File: config.mk
export PLATFORM = ihp-sg13g2
export DESIGN_NAME = reg_scoreboard_flat
export DESIGN_NICKNAME = d
export VERILOG_FILES = /design/src/rtl/reg_scoreboard_if.sv /design/src/rtl/reg_scoreboard.sv /design/src/flat_wrapper.sv
export SDC_FILE = /design/constraint.sdc
export NUM_CORES = 1
export LEC_CHECK = 0
export BUFFER_PORTS_ARGS = -buffer_cell sg13g2_buf_2
export CAP_MARGIN = 20
export CORE_MARGIN = 20
export CORE_UTILIZATION = 61
export DETAILED_ROUTE_END_ITERATION = 10
export PLACE_DENSITY = 0.82
export SYNTH_ARGS = -nofsm -noshare
export SYNTH_HDL_FRONTEND = slang
export SYNTH_SLANG_ARGS = --single-unit
export TNS_END_PERCENT = 50
File: constraint.sdc
create_clock -name clk -period 1.9 [get_ports clk]
set_input_delay 0.095 -clock clk [delete_from_list [all_inputs] [get_ports clk]]
set_output_delay 0.095 -clock clk [all_outputs]
set_load 0.01 [all_outputs]
File: src/rtl/reg_scoreboard_if.sv
// Bundle of ID-stage issue, WB-stage write port and scoreboard status signals.
// The optional stall_cnt signal exists only when SCOREBOARD_STATS_EN is defined.
interface reg_scoreboard_if #(
  parameter int unsigned NUM_REGS = 15,
  parameter int unsigned ADDR_W   = 4
);
  logic                issue_valid;
  logic                issue_wb_en;
  logic [ADDR_W-1:0]   issue_dest;
  logic [ADDR_W-1:0]   src1;
  logic [ADDR_W-1:0]   src2;
  logic                two_src;
  logic                flush;
  logic                wb_en;
  logic [ADDR_W-1:0]   wb_dest;
  logic                hazard;
  logic [NUM_REGS-1:0] busy_mask;
  logic                underflow_err;
`ifdef SCOREBOARD_STATS_EN
  logic [15:0]         stall_cnt;
`endif

  modport master (
    output issue_valid, issue_wb_en, issue_dest, src1, src2, two_src, flush,
    output wb_en, wb_dest,
`ifdef SCOREBOARD_STATS_EN
    input  stall_cnt,
`endif
    input  hazard, busy_mask, underflow_err
  );

  modport slave (
    input  issue_valid, issue_wb_en, issue_dest, src1, src2, two_src, flush,
    input  wb_en, wb_dest,
`ifdef SCOREBOARD_STATS_EN
    output stall_cnt,
`endif
    output hazard, busy_mask, underflow_err
  );
endinterface

File: src/rtl/reg_scoreboard.sv
// Register scoreboard: per-register pending-write counters with RAW/WAW-limit stall.
// Optional feature macro SCOREBOARD_STATS_EN adds a saturating stall cycle counter.
module reg_scoreboard #(
  parameter int unsigned NUM_REGS = 15,
  parameter int unsigned ADDR_W   = 4,
  parameter int unsigned CNT_W    = 2
) (
  input  logic             clk,
  input  logic             rst,
  reg_scoreboard_if.slave  sb
);
  localparam logic [CNT_W-1:0] CNT_MAX = '1;

  logic [CNT_W-1:0]    count_q [NUM_REGS];
  logic [CNT_W-1:0]    count_d [NUM_REGS];
  logic [CNT_W-1:0]    eff     [NUM_REGS];
  logic                underflow_q, underflow_d;
  logic [NUM_REGS-1:0] hit, dec, busy_now, busy_eff, full_eff;
  logic                src1_haz, src2_haz, dest_haz;
  logic                hazard_c, issue_fire;

  // Effective counts see same-cycle write-back since the RF writes on the falling edge
  always_comb begin
    hit = '0;
    dec = '0;
    busy_now = '0;
    busy_eff = '0;
    full_eff = '0;
    src1_haz = 1'b0;
    src2_haz = 1'b0;
    dest_haz = 1'b0;
    for (int r = 0; r < NUM_REGS; r++) begin
      busy_now[r] = (count_q[r] != '0);
      hit[r]      = sb.wb_en && (sb.wb_dest == ADDR_W'(r));
      dec[r]      = hit[r] && busy_now[r];
      eff[r]      = count_q[r] - CNT_W'(dec[r]);
      busy_eff[r] = (eff[r] != '0);
      full_eff[r] = (eff[r] == CNT_MAX);
      if (sb.src1 == ADDR_W'(r) && busy_eff[r]) src1_haz = 1'b1;
      if (sb.src2 == ADDR_W'(r) && busy_eff[r]) src2_haz = 1'b1;
      if (sb.issue_dest == ADDR_W'(r) && full_eff[r]) dest_haz = 1'b1;
    end
    hazard_c = sb.issue_valid && !sb.flush &&
               (src1_haz || (sb.two_src && src2_haz) || (sb.issue_wb_en && dest_haz));
    issue_fire = sb.issue_valid && sb.issue_wb_en && !hazard_c && !sb.flush &&
                 (sb.issue_dest < ADDR_W'(NUM_REGS));
  end

  always_comb begin
    underflow_d = underflow_q || ((hit & ~busy_now) != '0);
    for (int r = 0; r < NUM_REGS; r++) begin
      count_d[r] = count_q[r];
      if (issue_fire && (sb.issue_dest == ADDR_W'(r)) && !dec[r])
        count_d[r] = count_q[r] + CNT_W'(1);
      else if (dec[r] && !(issue_fire && (sb.issue_dest == ADDR_W'(r))))
        count_d[r] = count_q[r] - CNT_W'(1);
    end
  end

  always_ff @(posedge clk or posedge rst) begin
    if (rst) begin
      for (int r = 0; r < NUM_REGS; r++) count_q[r] <= '0;
      underflow_q <= 1'b0;
    end else begin
      for (int r = 0; r < NUM_REGS; r++) count_q[r] <= count_d[r];
      underflow_q <= underflow_d;
    end
  end

  assign sb.hazard        = hazard_c;
  assign sb.busy_mask     = busy_now;
  assign sb.underflow_err = underflow_q;

`ifdef SCOREBOARD_STATS_EN
  logic [15:0] stall_cnt_q, stall_cnt_d;

  always_comb begin
    stall_cnt_d = stall_cnt_q;
    if (hazard_c && (stall_cnt_q != 16'hFFFF)) stall_cnt_d = stall_cnt_q + 16'd1;
  end

  always_ff @(posedge clk or posedge rst) begin
    if (rst) stall_cnt_q <= '0;
    else     stall_cnt_q <= stall_cnt_d;
  end

  assign sb.stall_cnt = stall_cnt_q;
`endif
endmodule

File: src/flat_wrapper.sv
// flat-port wrapper written by rule: the top's interface ports become plain ports
module reg_scoreboard_flat 
#(
  parameter int unsigned NUM_REGS = 15,
  parameter int unsigned ADDR_W   = 4,
  parameter int unsigned CNT_W    = 2
)
  (clk, rst, sb_issue_valid, sb_issue_wb_en, sb_issue_dest, sb_src1, sb_src2, sb_two_src, sb_flush, sb_wb_en, sb_wb_dest, sb_hazard, sb_busy_mask, sb_underflow_err);
  reg_scoreboard_if #(.NUM_REGS(NUM_REGS), .ADDR_W(ADDR_W)) sb_i ();
  input  logic clk;
  input  logic rst;
  input wire logic [$bits(sb_i.issue_valid)-1:0] sb_issue_valid;
  input wire logic [$bits(sb_i.issue_wb_en)-1:0] sb_issue_wb_en;
  input wire logic [$bits(sb_i.issue_dest)-1:0] sb_issue_dest;
  input wire logic [$bits(sb_i.src1)-1:0] sb_src1;
  input wire logic [$bits(sb_i.src2)-1:0] sb_src2;
  input wire logic [$bits(sb_i.two_src)-1:0] sb_two_src;
  input wire logic [$bits(sb_i.flush)-1:0] sb_flush;
  input wire logic [$bits(sb_i.wb_en)-1:0] sb_wb_en;
  input wire logic [$bits(sb_i.wb_dest)-1:0] sb_wb_dest;
  output wire logic [$bits(sb_i.hazard)-1:0] sb_hazard;
  output wire logic [$bits(sb_i.busy_mask)-1:0] sb_busy_mask;
  output wire logic [$bits(sb_i.underflow_err)-1:0] sb_underflow_err;
  assign sb_i.issue_valid = sb_issue_valid;
  assign sb_i.issue_wb_en = sb_issue_wb_en;
  assign sb_i.issue_dest = sb_issue_dest;
  assign sb_i.src1 = sb_src1;
  assign sb_i.src2 = sb_src2;
  assign sb_i.two_src = sb_two_src;
  assign sb_i.flush = sb_flush;
  assign sb_i.wb_en = sb_wb_en;
  assign sb_i.wb_dest = sb_wb_dest;
  assign sb_hazard = sb_i.hazard;
  assign sb_busy_mask = sb_i.busy_mask;
  assign sb_underflow_err = sb_i.underflow_err;
  reg_scoreboard #(.NUM_REGS(NUM_REGS), .ADDR_W(ADDR_W), .CNT_W(CNT_W)) u_core (.clk(clk), .rst(rst), .sb(sb_i));
endmodule
==> results of run 1 <==
==> flip-flops by register name, summed over array words and instances (netlist names) <==
register                 flops
u_core.sb.underflow_err      1
u_core.count_q              30
==> how the worst min path moves through the flow <==
| stage | start | end |
|---|---|---|
| 2_1_floorplan | u_core.sb.underflow_err | sb_underflow_err |
| 3_3_place_gp | u_core.sb.underflow_err | u_core.sb.underflow_err |
| 3_5_place_dp | u_core.sb.underflow_err | u_core.sb.underflow_err |
| 4_1_cts | rst | u_core.count_q[10] |
| 5_1_grt | rst | u_core.count_q[2] |
| 6_report | rst | u_core.count_q[19] |
==> cell usage after synthesis <==
cell type  number  share of area
nor3_1         21          0.034
nand2b_2        2         0.0052
xnor2_1         4          0.010
a22oi_1        12          0.023
nand4_1        28          0.055
nor4_2          7          0.027
and2_1          7          0.011
inv_1          29          0.028
or4_1           5          0.013
dfrbpq_1       31           0.27
nor2_1         32          0.042
nand2_1        32          0.042
a21oi_2         2         0.0052
a21o_1          3         0.0069
nand3_1        37          0.060
or2_1          18          0.029
nor2b_2         1         0.0023
a21oi_1        16          0.026
o21ai_1        28          0.046
buf_8           3          0.013
nand3b_1        6          0.014
nor2_2          1         0.0020
and3_1          8          0.018
buf_1          15          0.020
nand2b_1       16          0.026
xor2_1         11          0.029
buf_2          15          0.025
and4_1          8          0.021
or3_1           4         0.0092
a221oi_1        4          0.010
nor3_2          4          0.012
nor4_1          6          0.012
buf_16          2          0.016
nor2b_1        13          0.021
buf_4           4          0.010
==> layer usage <==
layer / global-route usage / vias up / share of wire
Metal5: 0 / - / 0.0012
Metal4: 0.002354 / 4 / 0.070
Metal3: 0.1699 / 178 / 0.48
Metal2: 0.2330 / 1575 / 0.45
Metal1: - / 1648 / -
==> area by class of cell <==
class                           count  share of cell area
Multi-Input combinational cell    336              0.5783
Sequential cell                    31              0.2571
Timing Repair Buffer               79              0.1149
Inverter                           29             0.02672
Clock buffer                        9             0.02211
Clock inverter                      1           0.0009214
==> report_power, final <==
part,total [W],switching (W),internal (W)
registers,0.00108,0.0000686,0.00101
logic,0.000512,0.000310,0.000202
clock network,0.000333,0.000158,0.000174
==> what timing repair did <==
item,in CTS,in global routing
setup buffers,0,0
gates resized for setup,0,2
endpoints found under the setup margin,0,2
hold endpoints to repair,0,0
==> logic make-up (layout without fill, tap and decap cells) <==
family | Yosys count | in the layout | synth area share
AOI/OAI and AO/OA | 65 | 65 | 0.1179
buffers and inverters | 68 | 118 | 0.1121
and+or+nand+nor | 256 | 256 | 0.4572
DFF | 31 | 31 | 0.2736
xor gates and xnor gates | 15 | 15 | 0.03922
==> worst max-delay path: cells and delay by family, from the launching register on <==
kind / cells / cell delay (ns)
flops: 1 / 0.24
simple gates: 4 / 0.67
buf+inv: 3 / 0.35
compound gates: 2 / 0.21
==> stage by stage <==
step | hold slack (ns) | std cells
4_1_cts | 0.2691 | 485
3_5_place_dp | 0.3104 | 475
2_1_floorplan | 0.2687 | 435
6_report | 0.2606 | 485
3_3_place_gp | 0.3064 | 475
5_1_grt | 0.2768 | 485
==> impl_results.md, run 1 <==
- Status: finished, final reports clean
- P per Cell Area: 326.1 nW/um^2
- Area delta synth->final: 6.405%
- Fillers: 474
- Vias per cell: 7.021
- DIE HEIGHT: 135.4 microns
- Clock-pin slew on the worst setup and hold paths: 0.04 ns
- Critical Path RT: 1.80 ns
- WP data arrival: 1.70 ns
- Critical path type: reg2out
- Most common cell after layout, fill and taps aside: buf_2
- Total gr overflow: 0
- Synth warn: 1
- # IOs: 40
- First-pass GRT wire length: 20.30 mm
- Worst Setup Slack, final: 0.1092 ns
- CTS tree: built
- Netlist cell types: 35
- Core box area: 8622 sq um
- Overall Global Routing Usage: 0.09944
- Crit path launch type: flip-flop
- Power Total: 0.001926 W
- Share of cells above drive strength 1: 0.1546
- Clk_skew: 0.002180 ns
- Final setup TNS: 0 ns
- Multi-input logic area: 3417 sq um
- DR iter-0 viols: 328
- Flop2flop setup slack: 0.18 ns
- Std-Cell Rows: 24
- CP cell instances: nor3_1 -> nor3_1 -> or4_1 -> a221oi_1 -> and3_1 -> buf_2 -> buf_1 -> a21oi_1 -> buf_2
- Metal3 wire len: 6.266 mm
- Detail Placement HPWL: 10.63 mm
- DRT Wirelength: 13.01 mm
- Gate Count Post-Synth: 435
- Hold crit path type: in2async
- Setup crit end: sb_hazard
- Synth Cell Area: 5552 sq um
- Metal4 WL post-DR: 916 microns
- Routed wire per std cell: 26.83 microns
- NumNets Final: 509
- Well Taps: 0
- FF/Latch Area: 1519 sq um
- RSZ-0062 raised after global routing: no
- R2R Path Start: u_core.count_q[29]
- # clock sinks: 31
- First-pass DRT Iterations: 5
- Number of port buffers: 39
- DR vias: 3405
- Most frequent cells in the layout: buf_2, nand3_1, nand2_1, buf_1
- Crit path largest cell delay: 0.24 ns
- Max-fanout violation count: 0
- Vias in the first global route: 3270
- Largest net degree at the start of global routing: 9
- CTS Buf Count: 9
- Mapped Nets: 458
- Seq cells post-synth: 31
- Final Wtd Congestion: 0.5254
- Chip Width: 135.4 microns
- Wl on Metal2: 5.814 mm
- Slowest library cell on the worst path: dfrbpq_1
- Min cycle time layout: 1.791 ns
- Worst-Margin Slew: 0.3181 ns
- Fin crit share: 0.9425
- CTS Hold Bufs: 0
- Maximum vdd drop: 0.004921 V
- Slew headroom: 0.8731
- Maxcap violations: 0
- Fin area: 5908 sq um
- Clock latency at the later pin of the worst-skew pair: 0.22 ns
- DRC viols: 0
- Post-synthesis sequential area ratio: 0.2736
- Placed cell areas: 5766 sq um
- Final core utilization: 0.6852
- Initial antenna violation count: 0
- Final Hold Viols: 0
- Max Fclk: 558.4 MHz
- Die area: 18330 sq um
- Final setup viols: 0
- Crit-path max FO: 6
- Starting utilization of the core area: 0.6439
- Worst Reg2Reg Path Length in Cells: 9
- Htree depth: 3
- Diodes inserted: 0
- Max Buffers Root-to-Sink: 2
- CP endpoint kind: output port
- Leakage power: 190.8 nW
- Pre-CTS WS: -0.03441 ns
- Max-slew violations: 0
- Root Buffer: buf_4
- DRT antenna net count: 0
- Worst setup path startpoint: u_core.count_q[17]
- Worst r2r dst: u_core.count_q[21]
- Post-Syn Area per Cell: 12.76 sq um
Power figures use the tool's default switching activity.
==> run 2: changes to the inputs <==
- ABC_AREA: not set -> 1
- CORE_UTILIZATION: 61 -> 60
- PLACE_DENSITY: 0.82 -> 0.81
==> run 2 against run 1 <==
Synthesized cell count rose by 11%. Final cell count rose by 13%. Global-route usage fell by 0.51 points. Sequential share of layout area rose by 0.21 points. Via count fell by 5.6%. Area after synthesis fell by 4.6%. Worst setup slack improved by 0.11 ns. Sequential cell count did not move. Maximum frequency rose by 6.7%. Total power rose by 33%. Register-to-register slack improved by 0.07 ns.
==> impl_results.md, run 2 <==
- DIE HEIGHT: 134.0 microns (-1.1%)
- P per Cell Area: 436.0 nW/um^2 (+34%)
- Reg with most FFs: u_core.count_q
- Finished Layout Cells: 546 (+13%)
- Worst r2r dst: u_core.count_q[5]
- Sequential fraction of design power: 0.517 (-0.044)
- Fin area: 5859 sq um (-0.83%)
- Final setup TNS: 0 ns (unchanged)
- Slew headroom: 0.8884 (+0.01531)
- Crit path launch type: input pin
- Post-synth top flop: dfrbpq_1
- Hold crit path type: in2async
- DRC viols: 0 (unchanged)
- Diodes inserted: 0 (unchanged)
- Most common cell in the synthesized netlist: nand2_1
- Netlist cell types: 28 (-20%)
- Top cell type's share of synthesized area: 0.2868 (+0.01321)
- Worst-Margin Slew: 0.2797 ns (-0.03839 ns)
- Clock latency at the later pin of the worst-skew pair: 0.22 ns (about the same)
- Max Fclk: 596.0 MHz (+6.7%)
- Metal2 Use GR: 0.2545 (+0.02148)
- # IOs: 40 (unchanged)
- Most common cell after layout, fill and taps aside: nand2_1
- Hold_ws: 0.1278 ns (-0.1328 ns)
- Fin crit share: 0.8831 (-0.05943)
- NumNets Final: 570 (+12%)
- Vias per cell: 5.885 (-16%)
- Critical Path RT: 1.99 ns (+0.19 ns)
- Root Buffer: buf_4
- Number of port buffers: 39 (unchanged)
- Multi-input logic area: 3340 sq um (-2.2%)
- Switching pwr: 0.0008260 W (+54%)
- Max-slew violations: 0 (unchanged)
- Vias in the first global route: 3008 (-8.0%)
- DRT antenna net count: 0 (unchanged)
- Htree depth: 3 (unchanged)
- Yosys top cell by area: dfrbpq_1
- Starting utilization of the core area: 0.6237 (-0.02022)
- Core box area: 8491 sq um (-1.5%)
- Overall Global Routing Usage: 0.09437 (-0.005065)
- Sw Share: 0.3234 (+0.04485)
- First-pass GRT wire length: 18.55 mm (-8.6%)
- Final setup viols: 0 (unchanged)
- Clock-pin slew on the worst setup and hold paths: 0.04 ns (about the same)
- Chip Width: 134.0 microns (-1.1%)
- Detail Placement HPWL: 10.14 mm (-4.6%)
- Max reg flops: 30 (unchanged)
- Leakage power: 184.0 nW (-3.6%)
- Clk_skew: 0.007698 ns (+0.005518 ns)
- Area delta synth->final: 10.62%
- Fillers: 479 (+1.1%)
- Status: finished, final reports clean
- Share of cells above drive strength 1: 0.1868 (+0.03217)
- DR vias: 3213 (-5.6%)
- Die area: 17940 sq um (-2.1%)
- Power Total: 0.002554 W (+33%)
- Largest net degree at the start of global routing: 9 (unchanged)
- Post-synthesis sequential area ratio: 0.2868 (+0.01321)
- Post-Syn Area per Cell: 10.94 sq um (-14%)
- Post-synth top cells: nand2_1, nor2_1, inv_1, nand3_1, dfrbpq_1
- Final Wtd Congestion: 0.4934 (-6.1%)
- Routed wire per std cell: 21.67 microns (-19%)
- CTS Hold Bufs: 0 (unchanged)
- DRT Wirelength: 11.83 mm (-9.1%)
- Most frequent cells in the layout: nand2_1, nor2_1, inv_1
- R2R Path Start: u_core.count_q[15]
- Initial antenna violation count: 0 (unchanged)
- Crit-path max FO: 5 (-1)
- Seq cells post-synth: 31 (unchanged)
- Flop2flop setup slack: 0.25 ns (+0.07 ns)
- RSZ-0062 raised after global routing: no
- Min cycle time layout: 1.678 ns (-0.1129 ns)
- Synth Cell Area: 5296 sq um (-4.6%)
- Logic pwr share: 0.353 (+0.087)
- Maxcap violations: 0 (unchanged)
- FF/Latch Area: 1519 sq um (unchanged)
- Clock power share: 0.130 (-0.043)
- Placed cell areas: 5723 sq um (-0.76%)
- CTS Buf Count: 9 (unchanged)
- Total gr overflow: 0 (unchanged)
- Gate Count Post-Synth: 484 (+11%)
- Max-fanout violation count: 0 (unchanged)
- GR peak layer: Metal2
- DR iter-0 viols: 221 (-33%)
- Worst Reg2Reg Path Length in Cells: 14 (+5)
- Critical path type: in2reg
- Max Buffers Root-to-Sink: 2 (unchanged)
- Synth warn: 1 (unchanged)
- Metal4 track utilization from global routing: 0 (-0.002354)
- CTS tree: built
- Maximum vdd drop: 0.007119 V (+45%)
- Std-Cell Rows: 24 (unchanged)
- WP data arrival: 1.77 ns (+0.07 ns)
- Ranking of synthesized cells by area: dfrbpq_1, nand2_1, nor2_1
- # clock sinks: 31 (unchanged)
- CP endpoint kind: flip-flop
- Setup Buffers After CTS: 0 (unchanged)
- Post-cts resize count: 0 (unchanged)
- Mapped Nets: 507 (+11%)
- Well Taps: 0 (unchanged)
- Internal power: 0.001728 W (+24%)
- First-pass DRT Iterations: 4 (-1)
- Final Hold Viols: 0 (unchanged)
- Placed cell count: 536 (+13%)
- Metal3 Usage GRT: 0.1382 (-0.03165)
[run 2: cells by family after synthesis]
kind of cell    Yosys count  synth area share
buf+inv                  72           0.08257
flops                    31            0.2868
xor+xnor                 17           0.04659
compound gates           27           0.05030
simple gates            337            0.5338
[run 2: worst max path at each step]
stage	start	end	slack [ns]	cells past startpoint
2_1_floorplan	sb_wb_dest[0]	u_core.count_q[29]	0.46	19
3_3_place_gp	sb_wb_dest[0]	u_core.count_q[28]	0.12	20
3_5_place_dp	sb_wb_dest[0]	u_core.count_q[5]	0.06	18
4_1_cts	u_core.count_q[3]	u_core.count_q[5]	0.25	13
5_1_grt	u_core.count_q[3]	u_core.count_q[5]	0.08	14
6_report	sb_wb_dest[0]	u_core.count_q[5]	0.22	18
[run 2: through the flow]
stage	utilization	setup WS, ns
floorplan	-	0.4648
global placement	0.6739	0.1160
detailed placement	0.6739	0.05858
CTS	0.6900	0.2529
global route	0.6900	0.07516
finish	0.6900	0.2221
[run 2: metal layers]
metal | share of wire | wire length (microns) | vias up
Metal3 | 0.41 | 4878 | 101
Metal4 | 0.064 | 756 | 4
Metal1 | - | - | 1658
Metal2 | 0.52 | 6142 | 1450
Metal5 | 0.0045 | 53 | -
[run 2: power by group through the flow]
stage | combinational, W | clock, W | sequential (W)
2_1_floorplan | 0.000609 | 0 | 0.00129
3_3_place_gp | 0.000883 | 0 | 0.00132
3_5_place_dp | 0.000899 | 0 | 0.00133
4_1_cts | 0.000905 | 0.000346 | 0.00132
5_1_grt | 0.00100 | 0.000374 | 0.00134
6_report | 0.000901 | 0.000333 | 0.00132
[run 2: layout make-up]
| cell class | instances | share of cell area |
|---|---|---|
| Clock buffer | 9 | 0.02230 |
| Clock inverter | 1 | 0.0009291 |
| Inverter | 69 | 0.06689 |
| Multi-Input combinational cell | 381 | 0.5701 |
| Sequential cell | 31 | 0.2592 |
| Timing Repair Buffer | 55 | 0.08052 |
[run 2: worst max-delay path, cell delays in order]
cell,delay [ns]
buf_2,0.09
inv_4,0.03
nand3_1,0.09
buf_1,0.15
nor2_2,0.13
inv_2,0.05
nand2_2,0.05
nand3_1,0.11
nor2_2,0.10
nand2_2,0.07
nand2_2,0.04
nand2_2,0.05
nor2b_2,0.09
nand3_1,0.15
buf_1,0.17
nor2_2,0.12
nand3_1,0.11
a22oi_1,0.08
==> run 3: changes to the inputs <==
- clock period: 1.9 -> 1.7 ns (I/O delays scaled with it)
==> run 3 against run 2 <==
Die area unchanged. Worst hold slack better by 0.042 ns. Final area up 4.6%. Sequential power is 14% higher. Register-to-register slack got worse by 0.15 ns. Clock power grew 12%. Core utilization up 3.1 points. Sequential cell count unchanged. Count of clock-buffer cells in the layout unchanged. Total power up 16%. Critical path type is now reg2reg. Largest cell class unchanged. Largest power group unchanged.
==> impl_results.md, run 3 (synthesized netlist as in run 2, its figures left out) <==
- Placed cell areas: 5884 sq um (+2.8%)
- Multi-input logic area: 3384 sq um (+1.3%)
- Routed wire per std cell: 21.96 microns (+1.4%)
- Share of cells above drive strength 1: 0.2324 (+0.04558)
- Final setup viols: 0 (unchanged)
- Final Wtd Congestion: 0.4849 (-1.7%)
- Fillers: 462 (-3.5%)
- Leakage power: 170.2 nW (-7.5%)
- Std-Cell Rows: 24 (unchanged)
- # clock sinks: 31 (unchanged)
- Slew headroom: 0.8873 (-0.001179)
- Critical path type: reg2reg
- Total gr overflow: 0 (unchanged)
- Fin crit share: 0.9438
- Worst Reg2Reg Path Length in Cells: 15 (+1)
- Area delta synth->final: 15.66%
- Worst r2r dst: u_core.count_q[28]
- WP data arrival: 1.70 ns (-0.07 ns)
- Max Fclk: 623.2 MHz
- Max-fanout violation count: 0 (unchanged)
- Initial antenna violation count: 0 (unchanged)
- Overall Global Routing Usage: 0.09822 (+0.003848)
- Critical Path RT: 1.80 ns (-0.19 ns)
- Reg with most FFs: u_core.count_q
- Clock-pin slew on the worst setup and hold paths: 0.04 ns (about the same)
- Well Taps: 0 (unchanged)
- R2R Path Start: u_core.count_q[20]
- Min cycle time layout: 1.604 ns
- Flop2flop setup slack: 0.1 ns (-0.15 ns)
- Number of port buffers: 39 (unchanged)
- Most frequent cells in the layout: nand2_1, nor2_1, nand3_1
- Max Buffers Root-to-Sink: 2 (unchanged)
- Status: finished, final reports clean
- DIE HEIGHT: 134.0 microns (unchanged)
- FF/Latch Area: 1526 sq um (+0.48%)
- Starting utilization of the core area: 0.6237 (unchanged)
- Crit path launch type: flip-flop
- Htree depth: 3 (unchanged)
- Die area: 17940 sq um (unchanged)
- Max-slew violations: 0 (unchanged)
- Most common cell after layout, fill and taps aside: nand2_1
- Max reg flops: 30 (unchanged)
- Worst-Margin Slew: 0.2827 ns (+0.002956 ns)
- Hold crit path type: in2async
- DR iter-0 viols: 208 (-5.9%)
- Clk_skew: 0.005470 ns (-0.002228 ns)
- Hold_ws: 0.1693 ns (+0.04155 ns)
- Final Hold Viols: 0 (unchanged)
- NumNets Final: 592 (+3.9%)
- CTS Buf Count: 9 (unchanged)
- Maximum vdd drop: 0.005788 V (-19%)
- CTS tree: built
- DRT antenna net count: 0 (unchanged)
- Maxcap violations: 0 (unchanged)
- First-pass DRT Iterations: 4 (unchanged)
- CP endpoint kind: flip-flop
- Slowest library cell on the worst path: dfrbpq_1
- Fin area: 6125 sq um (+4.6%)
- Vias per cell: 5.852 (-0.55%)
- DR vias: 3324 (+3.5%)
- Chip Width: 134.0 microns (unchanged)
- Largest net degree at the start of global routing: 9 (unchanged)
- Crit-path max FO: 8 (+3)
- Crit path largest cell delay: 0.21 ns (+0.04 ns)
- DRT Wirelength: 12.47 mm (+5.4%)
- Vias in the first global route: 3194 (+6.2%)
- Core box area: 8491 sq um (unchanged)
- DRC viols: 0 (unchanged)
- # IOs: 40 (unchanged)
- Clock latency at the later pin of the worst-skew pair: 0.22 ns (about the same)
- P per Cell Area: 481.9 nW/um^2 (+11%)
- CTS Hold Bufs: 0 (unchanged)
- Diodes inserted: 0 (unchanged)
- Root Buffer: buf_4
- First-pass GRT wire length: 19.48 mm (+5.0%)
- Detail Placement HPWL: 10.38 mm (+2.3%)
- CP cell instances: inv_1 -> nand2_2 -> nand3_1 -> nand2_1 -> nand2_1 -> nand2_1 -> nor2_1 -> nand2_1 -> nand2_2 -> nand2_2 -> nor2b_2 -> nand3_1 -> buf_2 -> nand2_2 -> xor2_1
[run 3: cell types whose count changed in the layout (fill, tap and decap cells not counted), sizes merged]
cell  change
buf      +22
[run 3: timing repair]
item / in CTS / in global routing
endpoints found under the setup margin: 0 / 23
setup buffers: 0 / 4
gates resized for setup: 0 / 25
[run 3: area by class of cell]
| cell class | count | area share |
|---|---|---|
| clock buffers | 9 | 0.02133 |
| clock inverters | 1 | 0.0008886 |
| inverters | 69 | 0.06665 |
| repair buffers | 77 | 0.1096 |
| flip-flops and latches | 31 | 0.2491 |
| multi-input cells | 381 | 0.5524 |
[run 3: routing by layer]
metal   wire (microns)  track usage  share of wire
Metal5               0            0              0
Metal2            6474       0.2612           0.52
Metal3            5138       0.1444           0.41
Metal4             859     0.002944          0.069
[run 3: per-stage QoR]
step | power, W | TNS (ns) | worst slack (ns) | instances | util
2_1_floorplan | 0.002120 | 0 | 0.2748 | 484 | -
3_3_place_gp | 0.002483 | -0.7837 | -0.09122 | 554 | 0.6929
4_1_cts | 0.002902 | 0 | 0.01698 | 564 | 0.7090
3_5_place_dp | 0.002514 | -2.370 | -0.1513 | 554 | 0.6929
6_report | 0.002952 | 0 | 0.09550 | 568 | 0.7214
5_1_grt | 0.003134 | -0.05416 | -0.03046 | 568 | 0.7214
[run 3: worst max-delay path by stage]
stage | start | endpoint | cells past startpoint
3_3_place_gp | sb_wb_dest[0] | u_core.count_q[28] | 20
6_report | u_core.count_q[20] | u_core.count_q[28] | 15
5_1_grt | u_core.count_q[28] | u_core.count_q[29] | 18
3_5_place_dp | sb_wb_dest[0] | u_core.count_q[19] | 18
4_1_cts | u_core.count_q[29] | u_core.count_q[29] | 16
2_1_floorplan | sb_wb_dest[0] | u_core.count_q[29] | 19
[run 3: power breakdown]
group	internal [W]	switching, W	total, W
logic	0.000440	0.000644	0.00108
registers	0.00134	0.000152	0.00150
clock network	0.000195	0.000178	0.000373
[run 3: critical path, delay by kind of cell, from the launching register on]
kind                      cells  cell delay, ns
and+or+nand+nor              12            0.96
DFF                           1            0.21
buffers and inverters         2            0.20
xor gates and xnor gates      1            0.10
